This design was run with modified .lib files in place of the original ASAP7 PDK's. Gate delays, capacitances and power were changed (see the excerpt below), so these are not the results of the original ASAP7. The PDK's .lef, .gds and wire RC files are unchanged.

[config.mk]
export PLATFORM = asap7
export DESIGN_NAME = up_fifo_regs
export DESIGN_NICKNAME = d
export VERILOG_FILES = /design/src/rtl/up_fifo_regs_pkg.sv /design/src/rtl/up_fifo_regs_fifo.sv /design/src/rtl/up_fifo_regs.sv
export SDC_FILE = /design/constraint.sdc
export NUM_CORES = 1
export LEC_CHECK = 0
export BC_NLDM_LIB_FILES = /design/modified/asap7sc7p5t_AO_RVT_FF_nldm_211120.lib /design/modified/asap7sc7p5t_INVBUF_RVT_FF_nldm_220122.lib /design/modified/asap7sc7p5t_OA_RVT_FF_nldm_211120.lib /design/modified/asap7sc7p5t_SIMPLE_RVT_FF_nldm_211120.lib /design/modified/asap7sc7p5t_SEQ_RVT_FF_nldm_220123.lib
export BUFFER_PORTS_ARGS = -buffer_cell BUFx2_ASAP7_75t_R
export CAP_MARGIN = 20
export CORE_MARGIN = 2
export CORE_UTILIZATION = 40
export CORNER = BC
export CTS_CLUSTER_DIAMETER = 50
export DETAILED_ROUTE_END_ITERATION = 12
export GPL_ROUTABILITY_DRIVEN = 1
export PLACE_DENSITY = 0.69
export REMOVE_ABC_BUFFERS = 1
export SKIP_LAST_GASP = 1
export SYNTH_ARGS = -nofsm -noshare
export SYNTH_HDL_FRONTEND = slang
export SYNTH_HIERARCHICAL = 1
export SYNTH_MINIMUM_KEEP_SIZE = 0
export SYNTH_SLANG_ARGS = --single-unit
[constraint.sdc]
# times in ps, capacitances in fF
create_clock -name clk -period 724 [get_ports clk]
set_input_delay 72.4 -clock clk [delete_from_list [all_inputs] [get_ports clk]]
set_output_delay 72.4 -clock clk [all_outputs]
set_load 1 [all_outputs]
[src/rtl/up_fifo_regs_pkg.sv]
// Shared constants for the uP-bus FIFO register slave: register offsets,
// STATUS/CONTROL bit positions and the request/acknowledge state encoding.
package up_fifo_regs_pkg;

    localparam int RX_FIFO_REG = 'h0;
    localparam int TX_FIFO_REG = 'h4;
    localparam int STATUS_REG  = 'h8;
    localparam int CONTROL_REG = 'hC;

    localparam int STAT_RX_UNDERFLOW = 31;
    localparam int STAT_TX_OVERFLOW  = 30;
    localparam int STAT_RX_COUNT_LSB = 8;
    localparam int STAT_TX_FULL      = 3;
    localparam int STAT_TX_EMPTY     = 2;
    localparam int STAT_RX_FULL      = 1;
    localparam int STAT_RX_EMPTY     = 0;

    localparam int CTRL_RX_FLUSH  = 0;
    localparam int CTRL_TX_FLUSH  = 1;
    localparam int CTRL_TX_ENABLE = 4;

    typedef enum logic [1:0] {
        ST_IDLE    = 2'd0,
        ST_ACK     = 2'd1,
        ST_RELEASE = 2'd2
    } xfer_state_e;

endpackage

[src/rtl/up_fifo_regs_fifo.sv]
// Synchronous first-word-fall-through FIFO; head always shows the oldest entry.
// Push is refused when full, pop when empty, and flush overrides both.
module sync_fifo_fwft #(
    parameter int DEPTH = 16,
    parameter int WIDTH = 8
) (
    input  logic                   clk,
    input  logic                   rstn,
    input  logic                   push,
    input  logic [WIDTH-1:0]       push_data,
    input  logic                   pop,
    input  logic                   flush,
    output logic                   empty,
    output logic                   full,
    output logic [$clog2(DEPTH):0] count,
    output logic [WIDTH-1:0]       head
);
    localparam int AW = $clog2(DEPTH);
    localparam int CW = AW + 1;

    logic [WIDTH-1:0] mem_q [DEPTH];
    logic [AW-1:0]    wr_ptr_q, wr_ptr_d;
    logic [AW-1:0]    rd_ptr_q, rd_ptr_d;
    logic [CW-1:0]    count_q, count_d;
    logic             do_push, do_pop;

    assign empty = (count_q == '0);
    assign full  = (count_q == CW'(DEPTH));
    assign count = count_q;
    assign head  = mem_q[rd_ptr_q];

    always_comb begin
        do_push  = push & ~full & ~flush;
        do_pop   = pop & ~empty & ~flush;
        wr_ptr_d = wr_ptr_q;
        rd_ptr_d = rd_ptr_q;
        count_d  = count_q;
        if (flush) begin
            wr_ptr_d = '0;
            rd_ptr_d = '0;
            count_d  = '0;
        end else begin
            if (do_push) wr_ptr_d = wr_ptr_q + AW'(1);
            if (do_pop)  rd_ptr_d = rd_ptr_q + AW'(1);
            count_d = count_q + CW'(do_push) - CW'(do_pop);
        end
    end

    always_ff @(posedge clk) begin
        if (!rstn) begin
            wr_ptr_q <= '0;
            rd_ptr_q <= '0;
            count_q  <= '0;
        end else begin
            wr_ptr_q <= wr_ptr_d;
            rd_ptr_q <= rd_ptr_d;
            count_q  <= count_d;
        end
    end

    // Storage is left unreset; the pointers alone define what is valid.
    always_ff @(posedge clk) begin
        if (do_push) mem_q[wr_ptr_q] <= push_data;
    end

endmodule

[src/rtl/up_fifo_regs.sv]
// uP-bus register slave exposing an RX FIFO (filled from AXI-Stream) and a
// TX FIFO (drained to AXI-Stream) plus STATUS and CONTROL registers.
module up_fifo_regs
    import up_fifo_regs_pkg::*;
#(
    parameter int ADDRESS_WIDTH = 14,
    parameter int FIFO_DEPTH    = 16,
    parameter int STREAM_WIDTH  = 8
) (
    input  logic                     clk,
    input  logic                     rstn,
    input  logic                     up_rreq,
    output logic                     up_rack,
    input  logic [ADDRESS_WIDTH-1:0] up_raddr,
    output logic [31:0]              up_rdata,
    input  logic                     up_wreq,
    output logic                     up_wack,
    input  logic [ADDRESS_WIDTH-1:0] up_waddr,
    input  logic [31:0]              up_wdata,
    input  logic [STREAM_WIDTH-1:0]  s_axis_tdata,
    input  logic                     s_axis_tvalid,
    output logic                     s_axis_tready,
    output logic [STREAM_WIDTH-1:0]  m_axis_tdata,
    output logic                     m_axis_tvalid,
    input  logic                     m_axis_tready
);
    localparam int CW = $clog2(FIFO_DEPTH) + 1;

    xfer_state_e       rd_state_q, rd_state_d;
    xfer_state_e       wr_state_q, wr_state_d;
    logic [31:0]       rdata_q, rdata_d;
    logic              rx_underflow_q, rx_underflow_d;
    logic              tx_overflow_q, tx_overflow_d;
    logic              tx_enable_q, tx_enable_d;
    logic              rx_flush_q, rx_flush_d;
    logic              tx_flush_q, tx_flush_d;
    logic              rstn_q;

    logic              rx_pop, tx_push, status_clr, underflow_set, overflow_set;
    logic              rx_empty, rx_full, tx_empty, tx_full;
    logic [CW-1:0]     rx_count, tx_count;
    logic [STREAM_WIDTH-1:0] rx_head, tx_head;
    logic [31:0]       status_word;
    logic              unused_bits;

    assign s_axis_tready = rstn_q & ~rx_full;
    assign m_axis_tvalid = tx_enable_q & ~tx_empty;
    assign m_axis_tdata  = tx_empty ? '0 : tx_head;
    assign up_rack       = (rd_state_q == ST_ACK);
    assign up_wack       = (wr_state_q == ST_ACK);
    assign up_rdata      = rdata_q;
    assign unused_bits   = ^{tx_count, up_wdata};

    sync_fifo_fwft #(.DEPTH(FIFO_DEPTH), .WIDTH(STREAM_WIDTH)) u_rx_fifo (
        .clk       (clk),
        .rstn      (rstn),
        .push      (s_axis_tvalid & s_axis_tready),
        .push_data (s_axis_tdata),
        .pop       (rx_pop),
        .flush     (rx_flush_q),
        .empty     (rx_empty),
        .full      (rx_full),
        .count     (rx_count),
        .head      (rx_head)
    );

    sync_fifo_fwft #(.DEPTH(FIFO_DEPTH), .WIDTH(STREAM_WIDTH)) u_tx_fifo (
        .clk       (clk),
        .rstn      (rstn),
        .push      (tx_push),
        .push_data (up_wdata[STREAM_WIDTH-1:0]),
        .pop       (m_axis_tvalid & m_axis_tready),
        .flush     (tx_flush_q),
        .empty     (tx_empty),
        .full      (tx_full),
        .count     (tx_count),
        .head      (tx_head)
    );

    always_comb begin
        status_word = '0;
        status_word[STAT_RX_UNDERFLOW]        = rx_underflow_q;
        status_word[STAT_TX_OVERFLOW]         = tx_overflow_q;
        status_word[STAT_RX_COUNT_LSB +: 8]   = 8'(rx_count);
        status_word[STAT_TX_FULL]             = tx_full;
        status_word[STAT_TX_EMPTY]            = tx_empty;
        status_word[STAT_RX_FULL]             = rx_full;
        status_word[STAT_RX_EMPTY]            = rx_empty;
    end

    // Read side: the action fires only on the IDLE->ACK step, so a held
    // request can never pop twice.
    always_comb begin
        rd_state_d    = rd_state_q;
        rdata_d       = rdata_q;
        rx_pop        = 1'b0;
        status_clr    = 1'b0;
        underflow_set = 1'b0;
        case (rd_state_q)
            ST_IDLE: begin
                if (up_rreq) begin
                    rd_state_d = ST_ACK;
                    rdata_d    = '0;
                    if (up_raddr == ADDRESS_WIDTH'(RX_FIFO_REG)) begin
                        if (rx_empty) begin
                            underflow_set = 1'b1;
                        end else begin
                            rx_pop  = 1'b1;
                            rdata_d = 32'(rx_head);
                        end
                    end else if (up_raddr == ADDRESS_WIDTH'(STATUS_REG)) begin
                        rdata_d    = status_word;
                        status_clr = 1'b1;
                    end else if (up_raddr == ADDRESS_WIDTH'(CONTROL_REG)) begin
                        rdata_d[CTRL_TX_ENABLE] = tx_enable_q;
                    end
                end
            end
            ST_ACK:     rd_state_d = ST_RELEASE;
            ST_RELEASE: if (!up_rreq) rd_state_d = ST_IDLE;
            default:    rd_state_d = ST_IDLE;
        endcase
        rx_underflow_d = (rx_underflow_q & ~status_clr) | underflow_set;
    end

    always_comb begin
        wr_state_d   = wr_state_q;
        tx_push      = 1'b0;
        overflow_set = 1'b0;
        tx_enable_d  = tx_enable_q;
        rx_flush_d   = 1'b0;
        tx_flush_d   = 1'b0;
        case (wr_state_q)
            ST_IDLE: begin
                if (up_wreq) begin
                    wr_state_d = ST_ACK;
                    if (up_waddr == ADDRESS_WIDTH'(TX_FIFO_REG)) begin
                        if (tx_full) overflow_set = 1'b1;
                        else         tx_push      = 1'b1;
                    end else if (up_waddr == ADDRESS_WIDTH'(CONTROL_REG)) begin
                        tx_enable_d = up_wdata[CTRL_TX_ENABLE];
                        rx_flush_d  = up_wdata[CTRL_RX_FLUSH];
                        tx_flush_d  = up_wdata[CTRL_TX_FLUSH];
                    end
                end
            end
            ST_ACK:     wr_state_d = ST_RELEASE;
            ST_RELEASE: if (!up_wreq) wr_state_d = ST_IDLE;
            default:    wr_state_d = ST_IDLE;
        endcase
        tx_overflow_d = (tx_overflow_q & ~status_clr) | overflow_set;
    end

    always_ff @(posedge clk) begin
        rstn_q <= rstn;
        if (!rstn) begin
            rd_state_q     <= ST_IDLE;
            wr_state_q     <= ST_IDLE;
            rdata_q        <= '0;
            rx_underflow_q <= 1'b0;
            tx_overflow_q  <= 1'b0;
            tx_enable_q    <= 1'b0;
            rx_flush_q     <= 1'b0;
            tx_flush_q     <= 1'b0;
        end else begin
            rd_state_q     <= rd_state_d;
            wr_state_q     <= wr_state_d;
            rdata_q        <= rdata_d;
            rx_underflow_q <= rx_underflow_d;
            tx_overflow_q  <= tx_overflow_d;
            tx_enable_q    <= tx_enable_d;
            rx_flush_q     <= rx_flush_d;
            tx_flush_q     <= tx_flush_d;
        end
    end

endmodule

[asap7_excerpts/config.mk]
# From asap7/config.mk (excerpt)
# A value set with ?= is a default, which the design's own settings replace.
export DONT_USE_CELLS          = *x1p*_ASAP7* *xp*_ASAP7*
export DONT_USE_CELLS          += SDF* ICG*
export IO_PLACER_H             ?= M4
export IO_PLACER_V             ?= M5
export PLACE_DENSITY ?= 0.60
export MIN_ROUTING_LAYER       ?= M2
export MIN_CLK_ROUTING_LAYER   ?= M4
export MAX_ROUTING_LAYER       ?= M7
[asap7_excerpts/tech.lef]
# From asap7/lef/asap7_tech_1x_201209.lef (excerpt)
LAYER M1
  TYPE ROUTING ;
  DIRECTION VERTICAL ;
  PITCH 0.036 ;
  WIDTH 0.018 ;
END M1
LAYER M2
  TYPE ROUTING ;
  DIRECTION HORIZONTAL ;
  WIDTH 0.018 ;
  PITCH 0.045 0.036 ;
END M2
LAYER M3
  TYPE ROUTING ;
  DIRECTION VERTICAL ;
  PITCH 0.036 ;
  WIDTH 0.018 ;
END M3
LAYER M4
  TYPE ROUTING ;
  DIRECTION HORIZONTAL ;
  PITCH 0.048 ;
  WIDTH 0.024 ;
END M4
LAYER M5
  TYPE ROUTING ;
  DIRECTION VERTICAL ;
  PITCH 0.048 ;
  WIDTH 0.024 ;
END M5
LAYER M6
  TYPE ROUTING ;
  DIRECTION HORIZONTAL ;
  PITCH 0.064 ;
  WIDTH 0.032 ;
END M6
LAYER M7
  TYPE ROUTING ;
  DIRECTION VERTICAL ;
  PITCH 0.064 ;
  WIDTH 0.032 ;
  TYPE ROUTING ;
  DIRECTION VERTICAL ;
END M7
# From asap7/lef/asap7sc7p5t_28_R_1x_220121a.lef (excerpt)
SITE asap7sc7p5t
  CLASS CORE ;
  SIZE 0.054 BY 0.270 ;
END asap7sc7p5t
[asap7_excerpts/setRC.tcl]
# From asap7/setRC.tcl (excerpt)
# Resistance in kohm and capacitance in fF, per um of wire. Final timing uses extracted values instead.
set_layer_rc -layer M2 -resistance 4.62311E-02 -capacitance 1.84542E-01
set_layer_rc -layer M3 -resistance 3.63251E-02 -capacitance 1.53955E-01
set_layer_rc -layer M4 -resistance 2.03083E-02 -capacitance 1.89434E-01
set_layer_rc -layer M5 -resistance 1.93005E-02 -capacitance 1.71593E-01
set_layer_rc -layer M6 -resistance 1.18619E-02 -capacitance 1.76146E-01
set_layer_rc -layer M7 -resistance 1.25311E-02 -capacitance 1.47030E-01
set_wire_rc -signal -resistance 3.23151E-02 -capacitance 1.73323E-01
set_wire_rc -clock -resistance 5.13971E-02 -capacitance 1.44549E-01
[asap7_excerpts/modified/cells.lib]
/* modified .lib: these are not the original PDK's values */
/* An excerpt, not the whole library; the values are the modified ones that the flow read. Cells:
   for some kinds of gate, the type with the most instances after synthesis of the first run. It
   also covers part of the worst setup path after layout of the first run. Delay tables are given
   for some arcs of that path, cut to the rows and columns near its slews and loads. Of an arc's
   conditions, only those that set its delay on the path are kept. Further tables are examples, with
   their first few index points only. Units and nominal conditions, the same in each file, are given
   once. Other cells, attributes and tables are omitted. */
/* /design/modified/asap7sc7p5t_AO_RVT_FF_nldm_211120.lib (modified) */
library (asap7sc7p5t_AO_RVT_FF_nldm_211120) {
  delay_model : table_lookup;
  capacitive_load_unit (1,ff);
  leakage_power_unit : "1pW";
  time_unit : "1ps";
  voltage_unit : "1V";
  input_threshold_pct_fall : 50;
  input_threshold_pct_rise : 50;
  nom_voltage : 0.77;
  output_threshold_pct_fall : 50;
  output_threshold_pct_rise : 50;
  slew_lower_threshold_pct_fall : 10;
  slew_lower_threshold_pct_rise : 10;
  slew_upper_threshold_pct_fall : 90;
  slew_upper_threshold_pct_rise : 90;
  lu_table_template (delay_template_7x7_x1) {
    variable_1 : input_net_transition;
    variable_2 : total_output_net_capacitance;
  }
  power_lut_template (power_template_7x7_x1) {
    variable_1 : input_transition_time;
    variable_2 : total_output_net_capacitance;
  }
  cell (AO21x1_ASAP7_75t_R) {
    area : 0.08748;
    leakage_power () {
      value : 96.7778;
    }
    pin (Y) {
      direction : output;
      function : "(A1 * A2) + (B)";
      max_capacitance : 46.08;
      timing () {
        related_pin : "A1";
        timing_sense : positive_unate;
        timing_type : combinational;
        cell_rise (delay_template_7x7_x1) {
          index_1 ("5, 10");
          index_2 ("0.72, 1.44, 2.88");
          values ( \
            "10.7058, 12.6808, 16.2183", \
            "11.4681, 13.4463, 16.9791" \
          );
        }
      }
      internal_power () {
        related_pin : "B";
        when : "(!A1 * !A2)";
        rise_power (power_template_7x7_x1) {
          index_1 ("5, 10");
          index_2 ("0.72, 1.44");
          values ( \
            "0.1283, 0.134336", \
            "0.122139, 0.127106" \
          );
        }
      }
    }
    pin (A1) {
      direction : input;
      capacitance : 0.421605;
    }
    pin (A2) {
      direction : input;
      capacitance : 0.431238;
    }
    pin (B) {
      direction : input;
      capacitance : 0.431435;
    }
  }
}
/* /design/modified/asap7sc7p5t_INVBUF_RVT_FF_nldm_220122.lib (modified) */
library (asap7sc7p5t_INVBUF_RVT_FF_nldm_211120) {
  lu_table_template (delay_template_7x7_x1) {
    variable_1 : input_net_transition;
    variable_2 : total_output_net_capacitance;
  }
  power_lut_template (power_template_7x7_x1) {
    variable_1 : input_transition_time;
    variable_2 : total_output_net_capacitance;
  }
  cell (BUFx2_ASAP7_75t_R) {
    area : 0.0729;
    leakage_power () {
      value : 98.2858;
    }
    pin (Y) {
      direction : output;
      function : "A";
      max_capacitance : 92.16;
      timing () {
        related_pin : "A";
        timing_sense : positive_unate;
        timing_type : combinational;
        cell_fall (delay_template_7x7_x1) {
          index_1 ("5, 10");
          index_2 ("1.44, 2.88, 5.76");
          values ( \
            "13.2611, 15.4494, 19.2268", \
            "14.8827, 17.0726, 20.821" \
          );
        }
      }
      internal_power () {
        related_pin : "A";
        rise_power (power_template_7x7_x1) {
          index_1 ("5, 10, 20");
          index_2 ("1.44, 2.88, 5.76");
          values ( \
            "0.209536, 0.219098, 0.229247", \
            "0.203264, 0.21159, 0.221252", \
            "0.197938, 0.203756, 0.208931" \
          );
        }
      }
    }
    pin (A) {
      direction : input;
      capacitance : 0.502027;
    }
  }
  cell (INVx1_ASAP7_75t_R) {
    area : 0.04374;
    leakage_power () {
      value : 20.5482;
    }
    pin (Y) {
      direction : output;
      function : "!A";
      max_capacitance : 46.08;
      timing () {
        related_pin : "A";
        timing_sense : negative_unate;
        timing_type : combinational;
        cell_rise (delay_template_7x7_x1) {
          index_1 ("5, 10, 20");
          index_2 ("0.72, 1.44, 2.88");
          values ( \
            "6.02323, 8.31348, 12.7982", \
            "7.73729, 10.2637, 14.7282", \
            "10.163, 13.5189, 18.8069" \
          );
        }
      }
    }
    pin (A) {
      direction : input;
      capacitance : 0.45809;
    }
  }
}
/* /design/modified/asap7sc7p5t_OA_RVT_FF_nldm_211120.lib (modified) */
library (asap7sc7p5t_OA_RVT_FF_nldm_211120) {
  lu_table_template (delay_template_7x7_x1) {
    variable_1 : input_net_transition;
    variable_2 : total_output_net_capacitance;
  }
  cell (OA211x2_ASAP7_75t_R) {
    area : 0.11664;
    leakage_power () {
      value : 101.08;
    }
    pin (Y) {
      direction : output;
      function : "(A1 * B * C) + (A2 * B * C)";
      max_capacitance : 92.16;
      timing () {
        related_pin : "C";
        timing_sense : positive_unate;
        timing_type : combinational;
        when : "(A1 * A2 * B)";
        cell_fall (delay_template_7x7_x1) {
          index_1 ("20, 40");
          index_2 ("1.44, 2.88");
          values ( \
            "24.6025, 26.8529", \
            "30.0654, 32.3174" \
          );
        }
      }
    }
    pin (A1) {
      direction : input;
      capacitance : 0.411286;
    }
    pin (A2) {
      direction : input;
      capacitance : 0.433518;
    }
    pin (B) {
      direction : input;
      capacitance : 0.332133;
    }
    pin (C) {
      direction : input;
      capacitance : 0.339918;
    }
  }
}
/* /design/modified/asap7sc7p5t_SIMPLE_RVT_FF_nldm_211120.lib (modified) */
library (asap7sc7p5t_SIMPLE_RVT_FF_nldm_250407) {
  lu_table_template (delay_template_7x7) {
    variable_1 : input_net_transition;
    variable_2 : total_output_net_capacitance;
  }
  cell (AND2x2_ASAP7_75t_R) {
    area : 0.08748;
    pin (Y) {
      direction : output;
      function : "(A * B)";
      max_capacitance : 92.16;
      timing () {
        related_pin : "B";
        timing_sense : positive_unate;
        timing_type : combinational;
        cell_fall (delay_template_7x7) {
          index_1 ("5, 10, 20");
          index_2 ("1.44, 2.88, 5.76");
          values ( \
            "11.5614, 13.4233, 16.5942", \
            "12.9243, 14.7864, 17.9602", \
            "15.5788, 17.4281, 20.6159" \
          );
        }
      }
    }
    pin (A) {
      direction : input;
      capacitance : 0.407179;
    }
    pin (B) {
      direction : input;
      capacitance : 0.415448;
    }
  }
  cell (AND3x1_ASAP7_75t_R) {
    area : 0.08748;
    cell_leakage_power : 65.7719;
    leakage_power () {
      value : 65.7719;
    }
    pin (Y) {
      direction : output;
      function : "(A * B * C)";
      max_capacitance : 46.08;
    }
    pin (A) {
      direction : input;
      capacitance : 0.470392;
    }
    pin (B) {
      direction : input;
      capacitance : 0.440962;
    }
    pin (C) {
      direction : input;
      capacitance : 0.4647;
    }
  }
  cell (FAx1_ASAP7_75t_R) {
    area : 0.20412;
    cell_leakage_power : 165.79;
    leakage_power () {
      value : 165.79;
    }
    pin (CON) {
      direction : output;
      function : "(!A * !B) + (!A * !CI) + (!B * !CI)";
      max_capacitance : 46.08;
      timing () {
        related_pin : "A";
        timing_sense : negative_unate;
        timing_type : combinational;
        cell_rise (delay_template_7x7) {
          index_1 ("5, 10");
          index_2 ("0.72, 1.44");
          values ( \
            "13.2033, 16.7564", \
            "14.4764, 18.0414" \
          );
        }
      }
    }
    pin (SN) {
      direction : output;
      function : "(A * B * !CI) + (A * !B * CI) + (!A * B * CI) + (!A * !B * !CI)";
      max_capacitance : 46.08;
    }
    pin (A) {
      direction : input;
      capacitance : 1.59376;
    }
    pin (B) {
      direction : input;
      capacitance : 1.74874;
    }
    pin (CI) {
      direction : input;
      capacitance : 1.28801;
    }
  }
  cell (NAND2x1_ASAP7_75t_R) {
    area : 0.08748;
    cell_leakage_power : 51.8462;
    leakage_power () {
      value : 51.8462;
    }
    pin (Y) {
      direction : output;
      function : "(!A) + (!B)";
      max_capacitance : 46.08;
      timing () {
        related_pin : "B";
        timing_sense : negative_unate;
        timing_type : combinational;
        cell_fall (delay_template_7x7) {
          index_1 ("80, 160");
          index_2 ("0.72, 1.44");
          values ( \
            "11.5416, 16.1801", \
            "12.4123, 18.6586" \
          );
        }
      }
    }
    pin (A) {
      direction : input;
      capacitance : 0.776866;
    }
    pin (B) {
      direction : input;
      capacitance : 0.777996;
    }
  }
  cell (NOR2x1_ASAP7_75t_R) {
    area : 0.08748;
    cell_leakage_power : 45.4142;
    leakage_power () {
      value : 45.4142;
    }
    pin (Y) {
      direction : output;
      function : "(!A * !B)";
      max_capacitance : 46.08;
      timing () {
        related_pin : "A";
        timing_sense : negative_unate;
        timing_type : combinational;
        cell_rise (delay_template_7x7) {
          index_1 ("5, 10");
          index_2 ("0.72, 1.44, 2.88");
          values ( \
            "6.17799, 7.89804, 11.2622", \
            "7.28769, 9.06264, 12.4437" \
          );
        }
      }
    }
    pin (A) {
      direction : input;
      capacitance : 0.947813;
    }
    pin (B) {
      direction : input;
      capacitance : 0.960645;
    }
  }
  cell (OR3x1_ASAP7_75t_R) {
    area : 0.08748;
    cell_leakage_power : 80.8154;
    leakage_power () {
      value : 80.8154;
    }
    pin (Y) {
      direction : output;
      function : "(A) + (B) + (C)";
      max_capacitance : 46.08;
    }
    pin (A) {
      direction : input;
      capacitance : 0.634084;
    }
    pin (B) {
      direction : input;
      capacitance : 0.594791;
    }
    pin (C) {
      direction : input;
      capacitance : 0.62688;
    }
  }
  cell (OR4x1_ASAP7_75t_R) {
    area : 0.10206;
    pin (Y) {
      direction : output;
      function : "(A) + (B) + (C) + (D)";
      max_capacitance : 46.08;
      timing () {
        related_pin : "C";
        timing_sense : positive_unate;
        timing_type : combinational;
        cell_fall (delay_template_7x7) {
          index_1 ("10, 20");
          index_2 ("0.72, 1.44, 2.88");
          values ( \
            "19.1693, 21.2924, 24.7776", \
            "20.4768, 22.5973, 26.0827" \
          );
        }
      }
    }
    pin (A) {
      direction : input;
      capacitance : 0.637222;
    }
    pin (B) {
      direction : input;
      capacitance : 0.595236;
    }
    pin (C) {
      direction : input;
      capacitance : 0.593964;
    }
    pin (D) {
      direction : input;
      capacitance : 0.61153;
    }
  }
  cell (TIELOx1_ASAP7_75t_R) {
    area : 0.04374;
    cell_leakage_power : 0.930182;
    leakage_power () {
      value : 0.930182;
    }
    pin (L) {
      direction : output;
      function : "0";
    }
  }
  cell (XNOR2x2_ASAP7_75t_R) {
    area : 0.16038;
    cell_leakage_power : 151.278;
    leakage_power () {
      value : 151.278;
    }
    pin (Y) {
      direction : output;
      function : "(A * B) + (!A * !B)";
      max_capacitance : 92.16;
      timing () {
        related_pin : "A";
        timing_sense : non_unate;
        timing_type : combinational;
        cell_rise (delay_template_7x7) {
          index_1 ("5, 10");
          index_2 ("1.44, 2.88, 5.76");
          values ( \
            "14.9294, 16.5619, 19.4929", \
            "15.7613, 17.3977, 20.3257" \
          );
        }
      }
    }
    pin (A) {
      direction : input;
      capacitance : 0.909082;
    }
    pin (B) {
      direction : input;
      capacitance : 0.852046;
    }
  }
}
/* /design/modified/asap7sc7p5t_SEQ_RVT_FF_nldm_220123.lib (modified) */
library (asap7sc7p5t_SEQ_RVT_FF_nldm_220123) {
  lu_table_template (delay_template_7x7) {
    variable_1 : input_net_transition;
    variable_2 : total_output_net_capacitance;
  }
  power_lut_template (passive_power_template_7x1) {
    variable_1 : input_transition_time;
  }
  cell (DFFHQNx1_ASAP7_75t_R) {
    area : 0.2916;
    leakage_power () {
      value : 90.4188;
    }
    pin (QN) {
      direction : output;
      function : "IQN";
      max_capacitance : 46.08;
    }
    pin (CLK) {
      direction : input;
      capacitance : 0.349747;
      internal_power () {
        when : "(!D * !QN)";
        fall_power (passive_power_template_7x1) {
          index_1 ("5, 10, 20");
          values ( \
            "0.59125, 0.586477, 0.58223" \
          );
        }
      }
    }
    pin (D) {
      direction : input;
      capacitance : 0.416305;
    }
    ff (IQN,IQNN) {
      clocked_on : "CLK";
      next_state : "!D";
    }
  }
  cell (DFFHQNx2_ASAP7_75t_R) {
    area : 0.30618;
    pin (QN) {
      direction : output;
      function : "IQN";
      max_capacitance : 92.16;
      timing () {
        related_pin : "CLK";
        timing_sense : non_unate;
        timing_type : rising_edge;
        cell_rise (delay_template_7x7) {
          index_1 ("10, 20");
          index_2 ("23.04, 46.08");
          values ( \
            "98.5423, 137.865", \
            "101.796, 141.114" \
          );
        }
      }
    }
    pin (CLK) {
      direction : input;
      capacitance : 0.349713;
    }
    pin (D) {
      direction : input;
      capacitance : 0.416441;
    }
    ff (IQN,IQNN) {
      clocked_on : "CLK";
      next_state : "!D";
    }
  }
}
(results with the modified .lib)
# Word level (Yosys, flattened, before mapping)
# Memories as Yosys holds them, arrays and structs flattened. A register that Yosys moved wholly into a read port is not among the register bits.
# Cells that the tools add are included.
# W data, S select, Z words.
[op_classes] n_addsub=8 eq_ne=14 muxes=41 n_bitwise=28 reduce_logical=12
[op_table] op="$eq A14 B4 Y1 const B" n=3
[op_table] op="$mux W32" n=1
[op_table] op="$mux W27" n=1
[op_table] op="$mux W1" n=26
[op_table] op="$mux W4" n=5
[op_table] op="$add A4 B1 Y4 const B" n=4
[op_table] op="$mux W8" n=2
[op_table] op="$and A1 B1 Y1" n=14
[op_table] op="$eq A14 B3 Y1 const B" n=1
[op_table] op="$logic_not A14 Y1" n=1
[op_table] op="$not A1 Y1" n=12
[op_table] op="$pmux W2 S3" n=2
[op_table] op="$add A5 B1 Y5" n=2
[op_table] op="$eq A5 B5 Y1 const B" n=2
[op_table] op="$logic_not A5 Y1" n=2
[op_table] op="$sub A5 B1 Y5" n=2
[op_table] op="$mux W2" n=4
[op_table] op="$ne A2 B2 Y1 const B" n=4
[op_table] op="$reduce_and A2 Y1" n=3
[op_table] op="$reduce_or A5 Y1" n=1
[op_table] op="$eq A2 B1 Y1 const B" n=2
[op_table] op="$eq A2 B2 Y1 const B" n=2
[op_table] op="$logic_not A2 Y1" n=2
[op_table] op="$reduce_and A4 Y1" n=1
[op_table] op="other kinds (2)" n=4
[totals] register_bits=68 mem_bits_rw=256 in_bits=74 mem_count=2
[memory_table] memory="u_rx_fifo.mem_q" words=16 word_bits=8 read_ports=1 rd_clocked_by_memory_dff=1 wr=1 line="up_fifo_regs_fifo.sv:21" source="logic [WIDTH-1:0] mem_q [DEPTH];"
[memory_table] memory="u_tx_fifo.mem_q" words=16 word_bits=8 read_ports=1 rd_clocked_by_memory_dff=1 wr=1 line="up_fifo_regs_fifo.sv:21"

# Depth between registers and ports, before layout
# Gate-level depths: netlist of the first run.
[logic_depth] depth_word=9 mapped_depth=16 mapped_depth_nobuf=15

# By module
# Netlist of the first run, hierarchy kept.
[modules_own_cells] mod="sync_fifo_fwft (u_tx_fifo)" n_inst=1 cells_per_inst=913 area_each_um2=109.088 seq_area_each_um2=42.282
[modules_own_cells] mod="sync_fifo_fwft (u_rx_fifo)" n_inst=1 cells_per_inst=896 area_each_um2=107.644 seq_area_each_um2=42.282
[modules_own_cells] mod="up_fifo_regs" n_inst=1 cells_per_inst=180 area_each_um2=20.266 seq_area_each_um2=7.290

# Worst setup path before layout of the first run
# Ideal clock, no wire load.
[synth_timing] kind="input to register" startpoint="input up_raddr[5]" endpoint="register u_rx_fifo.count_q[4], in the netlist u_rx_fifo/count[4]" setup_time_ps=18.9 t_arrival_ps=292.0 path_slack_ps=413.2 path_stages=14 path_buffers=0 path_cell_list="OR4x1 > OR5x1 > OR4x1 > INVx1 > INVx1 > OR3x1 > AO221x1 > OR2x2 > FAx1 > INVx1 > OR4x1 > AND2x2 > XNOR2x2 > AND2x2"
[synth_between] elab_chain_len=7
[synth_lines] item="start, declared" line="up_fifo_regs.sv:14" source="input logic [ADDRESS_WIDTH-1:0] up_raddr,"
[synth_lines] item="$logic_not A14 Y1" line="up_fifo_regs.sv:104" source="if (up_raddr == ADDRESS_WIDTH'(RX_FIFO_REG)) begin"
[synth_lines] item="$mux W1" line="up_fifo_regs.sv:104"
[synth_lines] item="$mux W1" line="up_fifo_regs.sv:101" source="if (up_rreq) begin"
[synth_lines] item="$mux W1" line="up_fifo_regs.sv:99" source="case (rd_state_q)"
[synth_lines] item="net rx_pop" line="up_fifo_regs.sv:39" source="logic rx_pop, tx_push, status_clr, underflow_set, overflow_set;"
[synth_lines] item="$and A1 B1 Y1 (2 in series)" line="up_fifo_regs_fifo.sv:34" source="do_pop = pop & ~empty & ~flush;"
[synth_lines] item="$sub A5 B1 Y5" line="up_fifo_regs_fifo.sv:45" source="count_d = count_q + CW'(do_push) - CW'(do_pop);"
[synth_lines] item="end signal, assigned" line="up_fifo_regs_fifo.sv:57" source="count_q <= count_d;"
[synth_lines] item="end, declared" line="up_fifo_regs_fifo.sv:24" source="logic [CW-1:0] count_q, count_d;"
# The timed path passes the listed nets, and every way through them passes these cells.
# A chain may end at the register's enable or synchronous reset.

# Use of the excerpt's cells after synthesis of the first run
[synth_cell_usage] cell="DFFHQNx1" n=315 total_area_um2=91.854
[synth_cell_usage] cell="BUFx2" n=301 total_area_um2=21.943
[synth_cell_usage] cell="AO21x1" n=268 total_area_um2=23.445
[synth_cell_usage] cell="NOR2x1" n=234 total_area_um2=20.470
[synth_cell_usage] cell="INVx1" n=186 total_area_um2=8.136
[synth_cell_usage] cell="NAND2x1" n=149 total_area_um2=13.035
[synth_cell_usage] cell="OA211x2" n=131 total_area_um2=15.280
[synth_cell_usage] cell="AND3x1" n=64 total_area_um2=5.599
[synth_cell_usage] cell="OR3x1" n=31 total_area_um2=2.712
[synth_cell_usage] cell="OR4x1" n=30 total_area_um2=3.062
[synth_cell_usage] cell="AND2x2" n=26 total_area_um2=2.274
[synth_cell_usage] cell="XNOR2x2" n=10 total_area_um2=1.604
[synth_cell_usage] cell="FAx1" n=2 total_area_um2=0.408
[synth_cell_usage] cell="TIELOx1" n=1 total_area_um2=0.044
[synth_cell_usage] cell="types not in the excerpt (27)" n=241 total_area_um2=27.133
[synth_cell_usage] cell="all cells" n=1989 total_area_um2=236.998

# Cell delays on the worst setup path of the routed design of the first run
# Loads are pin plus wire capacitance. Wire resistance can move a delay away from a plain table lookup.
[layout_launch] kind="register to output" launch_clk_at_ps=60.5
[layout_path_arcs] cell="DFFHQNx2" pins="CLK->QN" edge_in_out="rise->rise" wire_delay_in_ps=0.0 input_slew_ps=10.6 fanout=41 load_fF=29.42 arc_delay_ps=104.9
[layout_path_arcs] cell="BUFx3" pins="A->Y" edge_in_out="rise->rise" wire_delay_in_ps=11.1 input_slew_ps=135.3 fanout=41 load_fF=29.78 arc_delay_ps=40.0
[layout_path_arcs] cell="NAND2x1" pins="B->Y" edge_in_out="rise->fall" wire_delay_in_ps=27.6 input_slew_ps=106.8 fanout=1 load_fF=0.65 arc_delay_ps=11.3
[layout_path_arcs] cell="OA211x2" pins="C->Y" edge_in_out="fall->fall" wire_delay_in_ps=0.1 input_slew_ps=21.0 fanout=1 load_fF=1.16 arc_delay_ps=24.4
[layout_path_arcs] cell="OR4x1" pins="C->Y" edge_in_out="fall->fall" wire_delay_in_ps=0.1 input_slew_ps=10.3 fanout=1 load_fF=0.99 arc_delay_ps=20.0
[layout_path_arcs] cell="AND3x1" pins="C->Y" edge_in_out="fall->fall" wire_delay_in_ps=0.1 input_slew_ps=9.2 fanout=1 load_fF=0.75 arc_delay_ps=10.7
[layout_path_arcs] cell="AND2x2" pins="B->Y" edge_in_out="fall->fall" wire_delay_in_ps=0.0 input_slew_ps=5.2 fanout=1 load_fF=0.99 arc_delay_ps=11.0
[layout_path_arcs] cell="BUFx2" pins="A->Y" edge_in_out="fall->fall" wire_delay_in_ps=0.2 input_slew_ps=5.8 fanout=1 load_fF=1.54 arc_delay_ps=13.6
[layout_path_end] t_arrival_ps=336.0 required_time_ps=651.6 path_slack_ps=315.6

(results with the modified .lib)
==> summary.txt, run 1 <==
minimum clock period -> 408 ps
Crit-path slowest cell -> DFFHQNx2
post-cts gate resize count -> 0
register area -> 91.9 um2
Slew @ Worst Pin -> 208 ps
clock transition at the registers of the reported paths -> 12 ps
hold_ws -> 26.8 ps
H-Tree Depth -> 1
CP max FO -> 41
Port Buffers -> 76
Final period util -> 56.4%
worst hold path stage count -> 1
Final Max Slew Viols -> 0
CTS Buf Count -> 17
commonest non-fill, non-tap cell in the layout -> DFFHQNx1
Worst Setup Path Type -> flip-flop to output pin
Iteration-0 DRC Markers -> 483
placed instance area -> 215 um2
die width -> 28.3 um
I/O pin count -> 118
GR Overflow Total -> 0
vias in the first global route -> 12,600
Vias/cell -> 7.45
Pleak -> 0.127 uW
crit path launch type -> flip-flop
post-route cell area -> 221 um2
Vias -> 14,000
Pre-antenna DRT Iters -> 4
fraction of layout cells with a size suffix above 1 -> 19.8%
Post-CTS Setup Bufs -> 0
# diodes -> 0
Post-Route WL -> 4.18 mm
setup TNS -> 0 ps
drt drc -> 0
starting density of the core -> 40.7%
pwr dens -> 4700 nW/um2
Cells after Synth -> 1,987
Die Height -> 28.3 um
commonest non-fill, non-tap cells in the layout -> DFFHQNx1 (311), AO21x1 (268), NOR2x1 (234)
die footprint -> 803 um2
cts hold-fix bufs -> 0
multi-input logic area -> 103 um2
Core ar. -> 583 um2
CTS root buf -> BUFx8
syn avg cell area -> 0.119 um2
crit path cell chain -> BUFx3, NAND2x1, OA211x2, OR4x1, AND3x1, AND2x2, BUFx2
critical path data required time -> 652 ps
Yosys warnings -> 34
largest net degree at the start of global routing -> 82
setup violators final -> 0
CP max stage delay -> 105 ps
fillcell total -> 2,645
clock sinks -> 315
crit path DAT -> 336 ps
max_cap viols -> 0
drt wl/cell -> 2.22 um
Final Hold Vio Count -> 0
Fmax -> 2.45 GHz
DP HPWL -> 2.76 mm
clock buffer depth -> 3
reg2reg path depth -> 14
Slew HR -> 35.0%
Clock Skews -> 4.74 ps
worst vdd ir -> 1.87 mV
CTS tree -> built
Layout area overhead -> -6.61%
status -> finished clean
Routed Antenna Nets -> 0
synthesized cell area -> 237 um2
Skew-Pair Late Insertion Delay -> 61 ps
Nets -> 1,769
all-layer global routing usage -> 6.06%
num rows -> 89
RSZ-0062 raised after global routing -> no
critical path endpoint category -> output pin
HP Class -> input pin to flip-flop
GPL Wtd Cong -> 0.549
wire length of the first global-routing pass -> 6.49 mm
-- sequential cells by signal, indices dropped and copies added (netlist names), named ones only --
name,count
rd_state_q,2
u_rx_fifo/count,5
up_rdata,15
u_rx_fifo/wr_ptr_q,4
u_tx_fifo/rd_ptr_q,4
rx_flush_q,1
rx_underflow_q,1
u_tx_fifo/wr_ptr_q,4
u_rx_fifo/rd_ptr_q,4
u_tx_fifo/mem_q,128
u_rx_fifo/mem_q,128
tx_overflow_q,1
tx_enable_q,1
u_tx_fifo/count,5
wr_state_q,2
rstn_q,1
tx_flush_q,1
-- metrics by stage --
stage / total power (uW) / setup WS, ps / instances / util [%]
after CTS: 1040 / 315 / 1881 / 38.0
final: 1040 / 316 / 1881 / 38.0
after global routing: 1070 / 297 / 1881 / 38.0
after detailed placement: 674 / 384 / 1852 / 36.9
after global placement: 673 / 386 / 1852 / 36.9
after floorplan: 651 / 309 / 1594 / -
-- power by group --
group / internal [uW] / leakage (uW) / total, uW / switching (uW)
Sequential: 558 / 0.0261 / 572 / 13.6
Clock: 206 / 0.00651 / 382 / 176
Combinational: 49.5 / 0.0948 / 85.2 / 35.5
Total: 814 / 0.127 / 1040 / 225
-- cell type report --
| type | instances | area share, % |
|---|---|---|
| tie | 17 | 0.336 |
| clock inverter | 6 | 0.217 |
| inverter | 191 | 3.87 |
| clock buffer | 23 | 2.58 |
| sequential | 315 | 41.5 |
| multi-input combinational | 1071 | 46.4 |
| tap | 178 | 2.35 |
| timing repair buffer | 80 | 2.66 |
-- path summary, 6_finish.rpt --
| check | end | startpoint | slack [ps] |
|---|---|---|---|
| worst max-delay path | m_axis_tdata[4] | flip-flop | 316 |
| worst max register to register | u_tx_fifo/count[4] | u_tx_fifo/count[2] | 394 |
| worst min register to register | up_rdata[31] | up_rdata[31] | 39 |
| worst min-delay path | rstn_q | rstn | 27 |
-- worst max-delay path: cells and delay by family (launching register included) --
family / cells / cell delay [ps]
flops: 1 / 105
buf+inv: 2 / 54
simple gates: 4 / 53
compound gates: 1 / 24
-- routing by layer --
metal | GRT usage (%) | vias up | routed length, um
M1 | - | 5677 | -
M2 | 14.5 | 7607 | 1760
M3 | 12.7 | 628 | 2070
M4 | 0.974 | 97 | 236
M5 | 1.17 | 0 | 112
M6 | 0 | 0 | 0
M7 | 0 | - | 0
Power figures use the tool's default switching activity.
==> run 2, diff against run 1 <==
--- a/config.mk
+++ b/config.mk
@@ -5,6 +5,7 @@
 export SDC_FILE = /design/constraint.sdc
 export NUM_CORES = 1
 export LEC_CHECK = 0
+export ABC_AREA = 1
 export BC_NLDM_LIB_FILES = /design/modified/asap7sc7p5t_AO_RVT_FF_nldm_211120.lib /design/modified/asap7sc7p5t_INVBUF_RVT_FF_nldm_220122.lib /design/modified/asap7sc7p5t_OA_RVT_FF_nldm_211120.lib /design/modified/asap7sc7p5t_SIMPLE_RVT_FF_nldm_211120.lib /design/modified/asap7sc7p5t_SEQ_RVT_FF_nldm_220123.lib
 export BUFFER_PORTS_ARGS = -buffer_cell BUFx2_ASAP7_75t_R
 export CAP_MARGIN = 20
@@ -14,7 +15,7 @@
 export CTS_CLUSTER_DIAMETER = 50
 export DETAILED_ROUTE_END_ITERATION = 12
 export GPL_ROUTABILITY_DRIVEN = 1
-export PLACE_DENSITY = 0.69
+export PLACE_DENSITY = 0.71
 export REMOVE_ABC_BUFFERS = 1
 export SKIP_LAST_GASP = 1
 export SYNTH_ARGS = -nofsm -noshare
==> constraint.sdc (replaced) <==
# times in ps, capacitances in fF
create_clock -name clk -period 370 [get_ports clk]
set_input_delay 37 -clock clk [delete_from_list [all_inputs] [get_ports clk]]
set_output_delay 37 -clock clk [all_outputs]
set_load 1 [all_outputs]
(results with the modified .lib)
==> run 2 against run 1 <==
- setup slack lost 260 ps
- via count increased by 20%
- count of clock-buffer cells in the layout is 4 lower
- sequential cell count is the same
- die area rose by 5.0%
- global-route usage grew 1.3 points
- combinational power increased to 2.7 times the previous value
- non-clock buffer count rose by 55
- critical path type unchanged
==> summary.txt, run 2 <==
Die Height -> 29.0 um (was 28.3 um)
syn avg cell area -> 0.124 um2 (was 0.119 um2)
Seq/Total Area, Yosys -> 36.6%
Nets -> 2,105 (was 1,769)
worst vdd ir -> 4.08 mV (was 1.87 mV)
clock sinks -> 315 (unchanged)
drt wl/cell -> 2.34 um (was 2.22 um)
Final Max Slew Viols -> 0 (unchanged)
Synth top area share -> 36.6%
GR Overflow Total -> 0 (unchanged)
Pleak -> 0.146 uW (was 0.127 uW)
max_cap viols -> 0 (unchanged)
final core occ -> 41.8% (was 38.0%)
CP max FO -> 9 (was 41)
Tot Pwr -> 2040 uW (was 1040 uW)
M2 Routed Length -> 2.01 mm (was 1.76 mm)
Fmax -> 3.17 GHz
Yosys warnings -> 34 (unchanged)
commonest non-fill, non-tap cells in the layout -> OAI21x1 (559), INVx1 (351), DFFHQNx1 (313) (was DFFHQNx1 (311), AO21x1 (268), NOR2x1 (234))
wire length of the first global-routing pass -> 8.12 mm (was 6.49 mm)
Post-CTS Setup Bufs -> 0 (unchanged)
worst hold path stage count -> 4 (was 1)
CTS root buf -> BUFx8 (unchanged)
starting density of the core -> 40.5% (was 40.7%)
Skew-Pair Late Insertion Delay -> 63 ps (was 61 ps)
Slew HR -> 44.2% (was 35.0%)
pre-CTS WS -> 57.2 ps (was 384 ps)
synthesized cell area -> 251 um2 (was 237 um2)
Final period util -> 85.2%
Cells after Synth -> 2,030 (was 1,987)
main flop type after synthesis -> DFFHQNx1
minimum clock period -> 315 ps
Vias/cell -> 7.56 (was 7.45)
all-layer global routing usage -> 7.34% (was 6.06%)
crit path cell chain -> INVx1, OAI21x1, OAI22x1, AND2x2, BUFx2 (was BUFx3, NAND2x1, OA211x2, OR4x1, AND3x1, AND2x2, BUFx2)
num rows -> 92 (was 89)
fraction of layout cells with a size suffix above 1 -> 20.1% (was 19.8%)
# diodes -> 0 (unchanged)
asr flop ratio synth -> 0%
Pre-antenna DRT Iters -> 3 (was 4)
largest net degree at the start of global routing -> 93 (was 82)
critical path endpoint category -> output pin (unchanged)
pwr dens -> 7890 nW/um2 (was 4700 nW/um2)
M4 wire length -> 415 um (was 236 um)
Final Hold Vio Count -> 0 (unchanged)
Clock Skews -> 6.39 ps (was 4.74 ps)
RSZ-0062 raised after global routing -> no (unchanged)
CTS Buf Count -> 17 (unchanged)
crit path DAT -> 278 ps (was 336 ps)
clock transition at the registers of the reported paths -> 13 ps (was 12 ps)
WL M3 -> 2.63 mm (was 2.07 mm)
CP max stage delay -> 85 ps (was 105 ps)
hold_ws -> 2.71 ps (was 26.8 ps)
drt drc -> 0 (unchanged)
HP Class -> input pin to flip-flop (unchanged)
die footprint -> 843 um2 (was 803 um2)
clock buffer depth -> 3 (unchanged)
CTS tree -> built (unchanged)
most numerous cell in the Yosys netlist -> OAI21x1
Iteration-0 DRC Markers -> 290 (was 483)
largest area contributor in the netlist -> DFFHQNx1
Distinct cells, synth -> 32
Layout area overhead -> 3.35% (was -6.61%)
I/O pin count -> 118 (unchanged)
critical path data required time -> 333 ps (was 652 ps)
Routed Antenna Nets -> 0 (unchanged)
Crit-path slowest cell -> DFFHQNx1 (was DFFHQNx2)
synthesized flop and latch total -> 315
vias in the first global route -> 15,400 (was 12,600)
Core ar. -> 620 um2 (was 583 um2)
Slew @ Worst Pin -> 179 ps (was 208 ps)
GPL Wtd Cong -> 0.568 (was 0.549)
setup violators final -> 0 (unchanged)
top cells by area, synth -> DFFHQNx1 (37%), OAI21x1 (26%), OA21x2 (6.8%)
Worst Setup Path Type -> flip-flop to output pin (unchanged)
Post-Route WL -> 5.20 mm (was 4.18 mm)
Vias -> 16,800 (was 14,000)
commonest non-fill, non-tap cell in the layout -> OAI21x1 (was DFFHQNx1)
reg2reg path depth -> 15 (was 14)
Port Buffers -> 76 (unchanged)
die width -> 29.0 um (was 28.3 um)
most instantiated cells after synthesis -> OAI21x1 (559), INVx1 (345), DFFHQNx1 (315), OA21x2 (167), BUFx2 (140)
status -> finished clean (unchanged)
crit path launch type -> flip-flop (unchanged)
H-Tree Depth -> 1 (unchanged)
DP HPWL -> 3.62 mm (was 2.76 mm)
post-cts gate resize count -> 0 (unchanged)
setup ws final -> 54.7 ps (was 316 ps)
## run 2: where the power goes
part	switching [uW]	internal, uW	total [uW]
registers	13.2	1090	1100
logic	139	93.8	232
clock network	334	374	708
total	486	1560	2040
## run 2: cell type report
| type | count | area (um2) |
|---|---|---|
| Fill cell | 2961 | 361 |
| Multi-Input combinational cell | 1195 | 130 |
| Sequential cell | 315 | 91.9 |
| Inverter | 348 | 15.3 |
| Timing Repair Buffer | 135 | 10.6 |
| Tap cell | 184 | 5.37 |
| Clock buffer | 19 | 5.25 |
| Tie cell | 17 | 0.744 |
| Clock inverter | 7 | 0.350 |
## run 2: worst paths after layout
| check | from | endpoint | slack, ps |
|---|---|---|---|
| max | flip-flop | m_axis_tdata[1] | 55 |
| min | up_wreq | wr_state_q[0] | 3 |
| min reg2reg | u_tx_fifo/rd_ptr_q[1] | flip-flop | 41 |
| max reg2reg | u_rx_fifo/count[3] | u_rx_fifo/count[3] | 60 |
## run 2: kinds of logic (layout without fill, tap and decap cells)
family	Yosys count	after routing	synth area share, %
XOR/XNOR	5	5	0.320
flip-flops	315	315	36.6
adder cells (fa/ha/maj)	4	4	0.267
buffers and inverters	519	509	11.7
other	1	17	0.0174
AO/OA/AOI/OAI	902	902	40.4
AND/OR/NAND/NOR	284	284	10.7
## run 2: routing by layer
metal | share of wire (%) | up-vias | global-route usage (%)
M1 | - | 6569 | -
M2 | 39 | 9332 | 17.4
M3 | 51 | 783 | 15.6
M4 | 8.0 | 92 | 1.32
M5 | 2.8 | 0 | 1.08
M6 | 0 | 0 | 0
M7 | 0 | - | 0
## run 2: timing repair
| item | in CTS | in global routing |
|---|---|---|
| hold endpoints to repair | 27 | 0 |
| hold buffers | 20 | 0 |
| setup endpoints to repair | 0 | 0 |
## run 2: through the flow
stage	TNS, ps	cells	area [um2]
global route	0	2220	259
finish	0	2220	259
global placement	0	2174	252
floorplan	-1789	1875	238
CTS	0	2220	259
detailed placement	0	2174	252
## run 2: critical path, delay by kind of cell, from the launching register on
kind                   cells  cell delay [ps]
DFF                        1               85
and+or+nand+nor            1               13
buffers and inverters      2               85
AOI/OAI and AO/OA          2               25
==> run 3, diff against run 2 <==
--- a/config.mk
+++ b/config.mk
@@ -5,7 +5,7 @@
 export SDC_FILE = /design/constraint.sdc
 export NUM_CORES = 1
 export LEC_CHECK = 0
-export ABC_AREA = 1
+export ABC_AREA = 0
 export BC_NLDM_LIB_FILES = /design/modified/asap7sc7p5t_AO_RVT_FF_nldm_211120.lib /design/modified/asap7sc7p5t_INVBUF_RVT_FF_nldm_220122.lib /design/modified/asap7sc7p5t_OA_RVT_FF_nldm_211120.lib /design/modified/asap7sc7p5t_SIMPLE_RVT_FF_nldm_211120.lib /design/modified/asap7sc7p5t_SEQ_RVT_FF_nldm_220123.lib
 export BUFFER_PORTS_ARGS = -buffer_cell BUFx2_ASAP7_75t_R
 export CAP_MARGIN = 20
==> constraint.sdc (replaced) <==
# times in ps, capacitances in fF
create_clock -name clk -period 370 [get_ports clk]
set_input_delay 74 -clock clk [delete_from_list [all_inputs] [get_ports clk]]
set_output_delay 74 -clock clk [all_outputs]
set_load 1 [all_outputs]
(results with the modified .lib)
==> run 3 against run 2 <==
- clock skew down 0.48 ps
- design area fell by 14%
- setup slack got worse by 45 ps
- first-iteration DRC count increased by 54%
- count of clock-buffer cells in the layout is 3 higher
- combinational power down 28%
- sequential cell count unchanged
- worst hold slack improved by 24 ps
- via count fell by 16%
- total power down 0.99%
==> summary.txt, run 3 (synthesis results as in run 1) <==
clock buffer depth -> 3 (unchanged)
setup TNS -> 0 ps (unchanged)
die footprint -> 803 um2 (was 843 um2)
Vias/cell -> 7.45 (was 7.56)
GRT Max-Usage Layer -> M2 (unchanged)
crit path launch type -> flip-flop (unchanged)
Iteration-0 DRC Markers -> 447 (was 290)
CP max FO -> 34 (was 9)
Skew-Pair Late Insertion Delay -> 64 ps (was 63 ps)
pre-CTS WS -> 31.4 ps (was 57.2 ps)
RSZ-0062 raised after global routing -> no (unchanged)
Final Hold Vio Count -> 0 (unchanged)
vias in the first global route -> 12,700 (was 15,400)
Vias -> 14,000 (was 16,800)
Final period util -> 97.4% (was 85.2%)
Fmax -> 2.77 GHz (was 3.17 GHz)
grt M2 use -> 14.3% (was 17.4%)
critical path endpoint category -> output pin (unchanged)
Core ar. -> 583 um2 (was 620 um2)
M3 Use GR -> 12.9% (was 15.6%)
crit path DAT -> 287 ps (was 278 ps)
Routed Antenna Nets -> 0 (unchanged)
CTS Buf Count -> 17 (unchanged)
CP max stage delay -> 80 ps (was 85 ps)
GPL Wtd Cong -> 0.546 (was 0.568)
Pleak -> 0.128 uW (was 0.146 uW)
drt wl/cell -> 2.22 um (was 2.34 um)
Worst Setup Path Type -> flip-flop to output pin (unchanged)
reg2reg path depth -> 15 (unchanged)
Slew HR -> 70.9% (was 44.2%)
minimum clock period -> 361 ps (was 315 ps)
placed instance area -> 215 um2 (was 252 um2)
M4 usage -> 1.15% (was 1.32%)
placed insts -> 1,855 (was 2,174)
num rows -> 89 (was 92)
Post-Route WL -> 4.18 mm (was 5.20 mm)
commonest non-fill, non-tap cell in the layout -> DFFHQNx1 (was OAI21x1)
Crit-path slowest cell -> DFFHQNx2 (was DFFHQNx1)
status -> finished clean (unchanged)
Pre-antenna DRT Iters -> 4 (was 3)
worst hold path stage count -> 1 (was 4)
HP Class -> input pin to flip-flop (unchanged)
Slew @ Worst Pin -> 93.1 ps (was 179 ps)
cts hold-fix bufs -> 0 (was 20)
Port Buffers -> 76 (unchanged)
I/O pin count -> 118 (unchanged)
post-cts gate resize count -> 0 (unchanged)
commonest non-fill, non-tap cells in the layout -> DFFHQNx1 (311), AO21x1 (268), NOR2x1 (234) (was OAI21x1 (559), INVx1 (351), DFFHQNx1 (313))
worst vdd ir -> 3.39 mV (was 4.08 mV)
post-route cell area -> 222 um2 (was 259 um2)
Post-CTS Setup Bufs -> 0 (unchanged)
max_cap viols -> 0 (unchanged)
setup ws final -> 9.44 ps (was 54.7 ps)
H-Tree Depth -> 1 (unchanged)
CTS tree -> built (unchanged)
setup violators final -> 0 (unchanged)
drt drc -> 0 (unchanged)
wire length of the first global-routing pass -> 6.50 mm (was 8.12 mm)
fraction of layout cells with a size suffix above 1 -> 19.8% (was 20.1%)
clock transition at the registers of the reported paths -> 11 ps (was 13 ps)
Clock Skews -> 5.92 ps (was 6.39 ps)
CTS root buf -> BUFx8 (unchanged)
# diodes -> 0 (unchanged)
all-layer global routing usage -> 6.07% (was 7.34%)
Die Height -> 28.3 um (was 29.0 um)
crit path cell chain -> BUFx3, NAND2x1, OA211x2, OA33x2, AND3x1, AND2x2, BUFx2 (was INVx1, OAI21x1, OAI22x1, AND2x2, BUFx2)
largest net degree at the start of global routing -> 81 (was 93)
GR Overflow Total -> 0 (unchanged)
Layout area overhead -> -6.42% (was 3.35%)
final core occ -> 38.1% (was 41.8%)
clock sinks -> 315 (unchanged)
starting density of the core -> 40.7% (was 40.5%)
DP HPWL -> 2.77 mm (was 3.62 mm)
final std cells w/o fill -> 1,882 (was 2,220)
critical path data required time -> 296 ps (was 333 ps)
pwr dens -> 9130 nW/um2 (was 7890 nW/um2)
die width -> 28.3 um (was 29.0 um)
Final Max Slew Viols -> 0 (unchanged)
Nets -> 1,772 (was 2,105)
## run 3: changes by cell type in the layout (fill, tap and decap cells not counted), sizes merged, moves of 37 or more
cell   before  now
AOI21      43    4
NOR2       90  236
INV       355  195
AND4        2   42
OA211       0  131
BUF       154  105
OAI21     559    9
AO21      100  268
NAND2      68  151
AND3       27   64
OA21      167   18
## run 3: worst paths after layout
| kind | from | end | slack (ps) |
|---|---|---|---|
| worst max register to register | u_rx_fifo/count[2] | u_rx_fifo/count[4] | 54 |
| worst min register to register | up_rdata[31] | up_rdata[31] | 39 |
| worst max-delay path | flip-flop | m_axis_tdata[5] | 9 |
| worst min-delay path | rstn | rstn_q | 27 |
## run 3: through the flow
stage	hold slack, ps	total power [uW]
4_1_cts	22.5	2040
6_report	26.6	2020
3_5_place_dp	38.5	1320
2_1_floorplan	36.9	1270
3_3_place_gp	38.2	1320
5_1_grt	23.7	2070
## run 3: routing by layer
layer  vias to the layer above  wire length (um)
M1                        5681                 -
M2                        7583              1710
M3                         647              2080
M4                         101               288
M5                           0                95
M6                           0                 0
M7                           -                 0
## run 3: area by class of cell
| cell class | instances | area [um2] |
|---|---|---|
| well taps | 178 | 5.19 |
| inverters | 191 | 8.56 |
| clock buffers | 22 | 5.60 |
| multi-input cells | 1071 | 103 |
| tie cells | 17 | 0.744 |
| flip-flops and latches | 315 | 91.9 |
| repair buffers | 83 | 6.27 |
| clock inverters | 5 | 0.671 |
| fillers | 2631 | 361 |
## run 3: worst max-delay path: cells and delay by family (launching register included)
family | cells | cell delay [ps]
AO/OA/AOI/OAI | 2 | 32
flip-flops | 1 | 80
AND/OR/NAND/NOR | 3 | 43
buffers and inverters | 2 | 51
## run 3: power by group
group	switching (uW)	internal, uW	total (uW)
clock	339	399	738
sequential	26.9	1090	1120
combinational	69.1	97.0	166
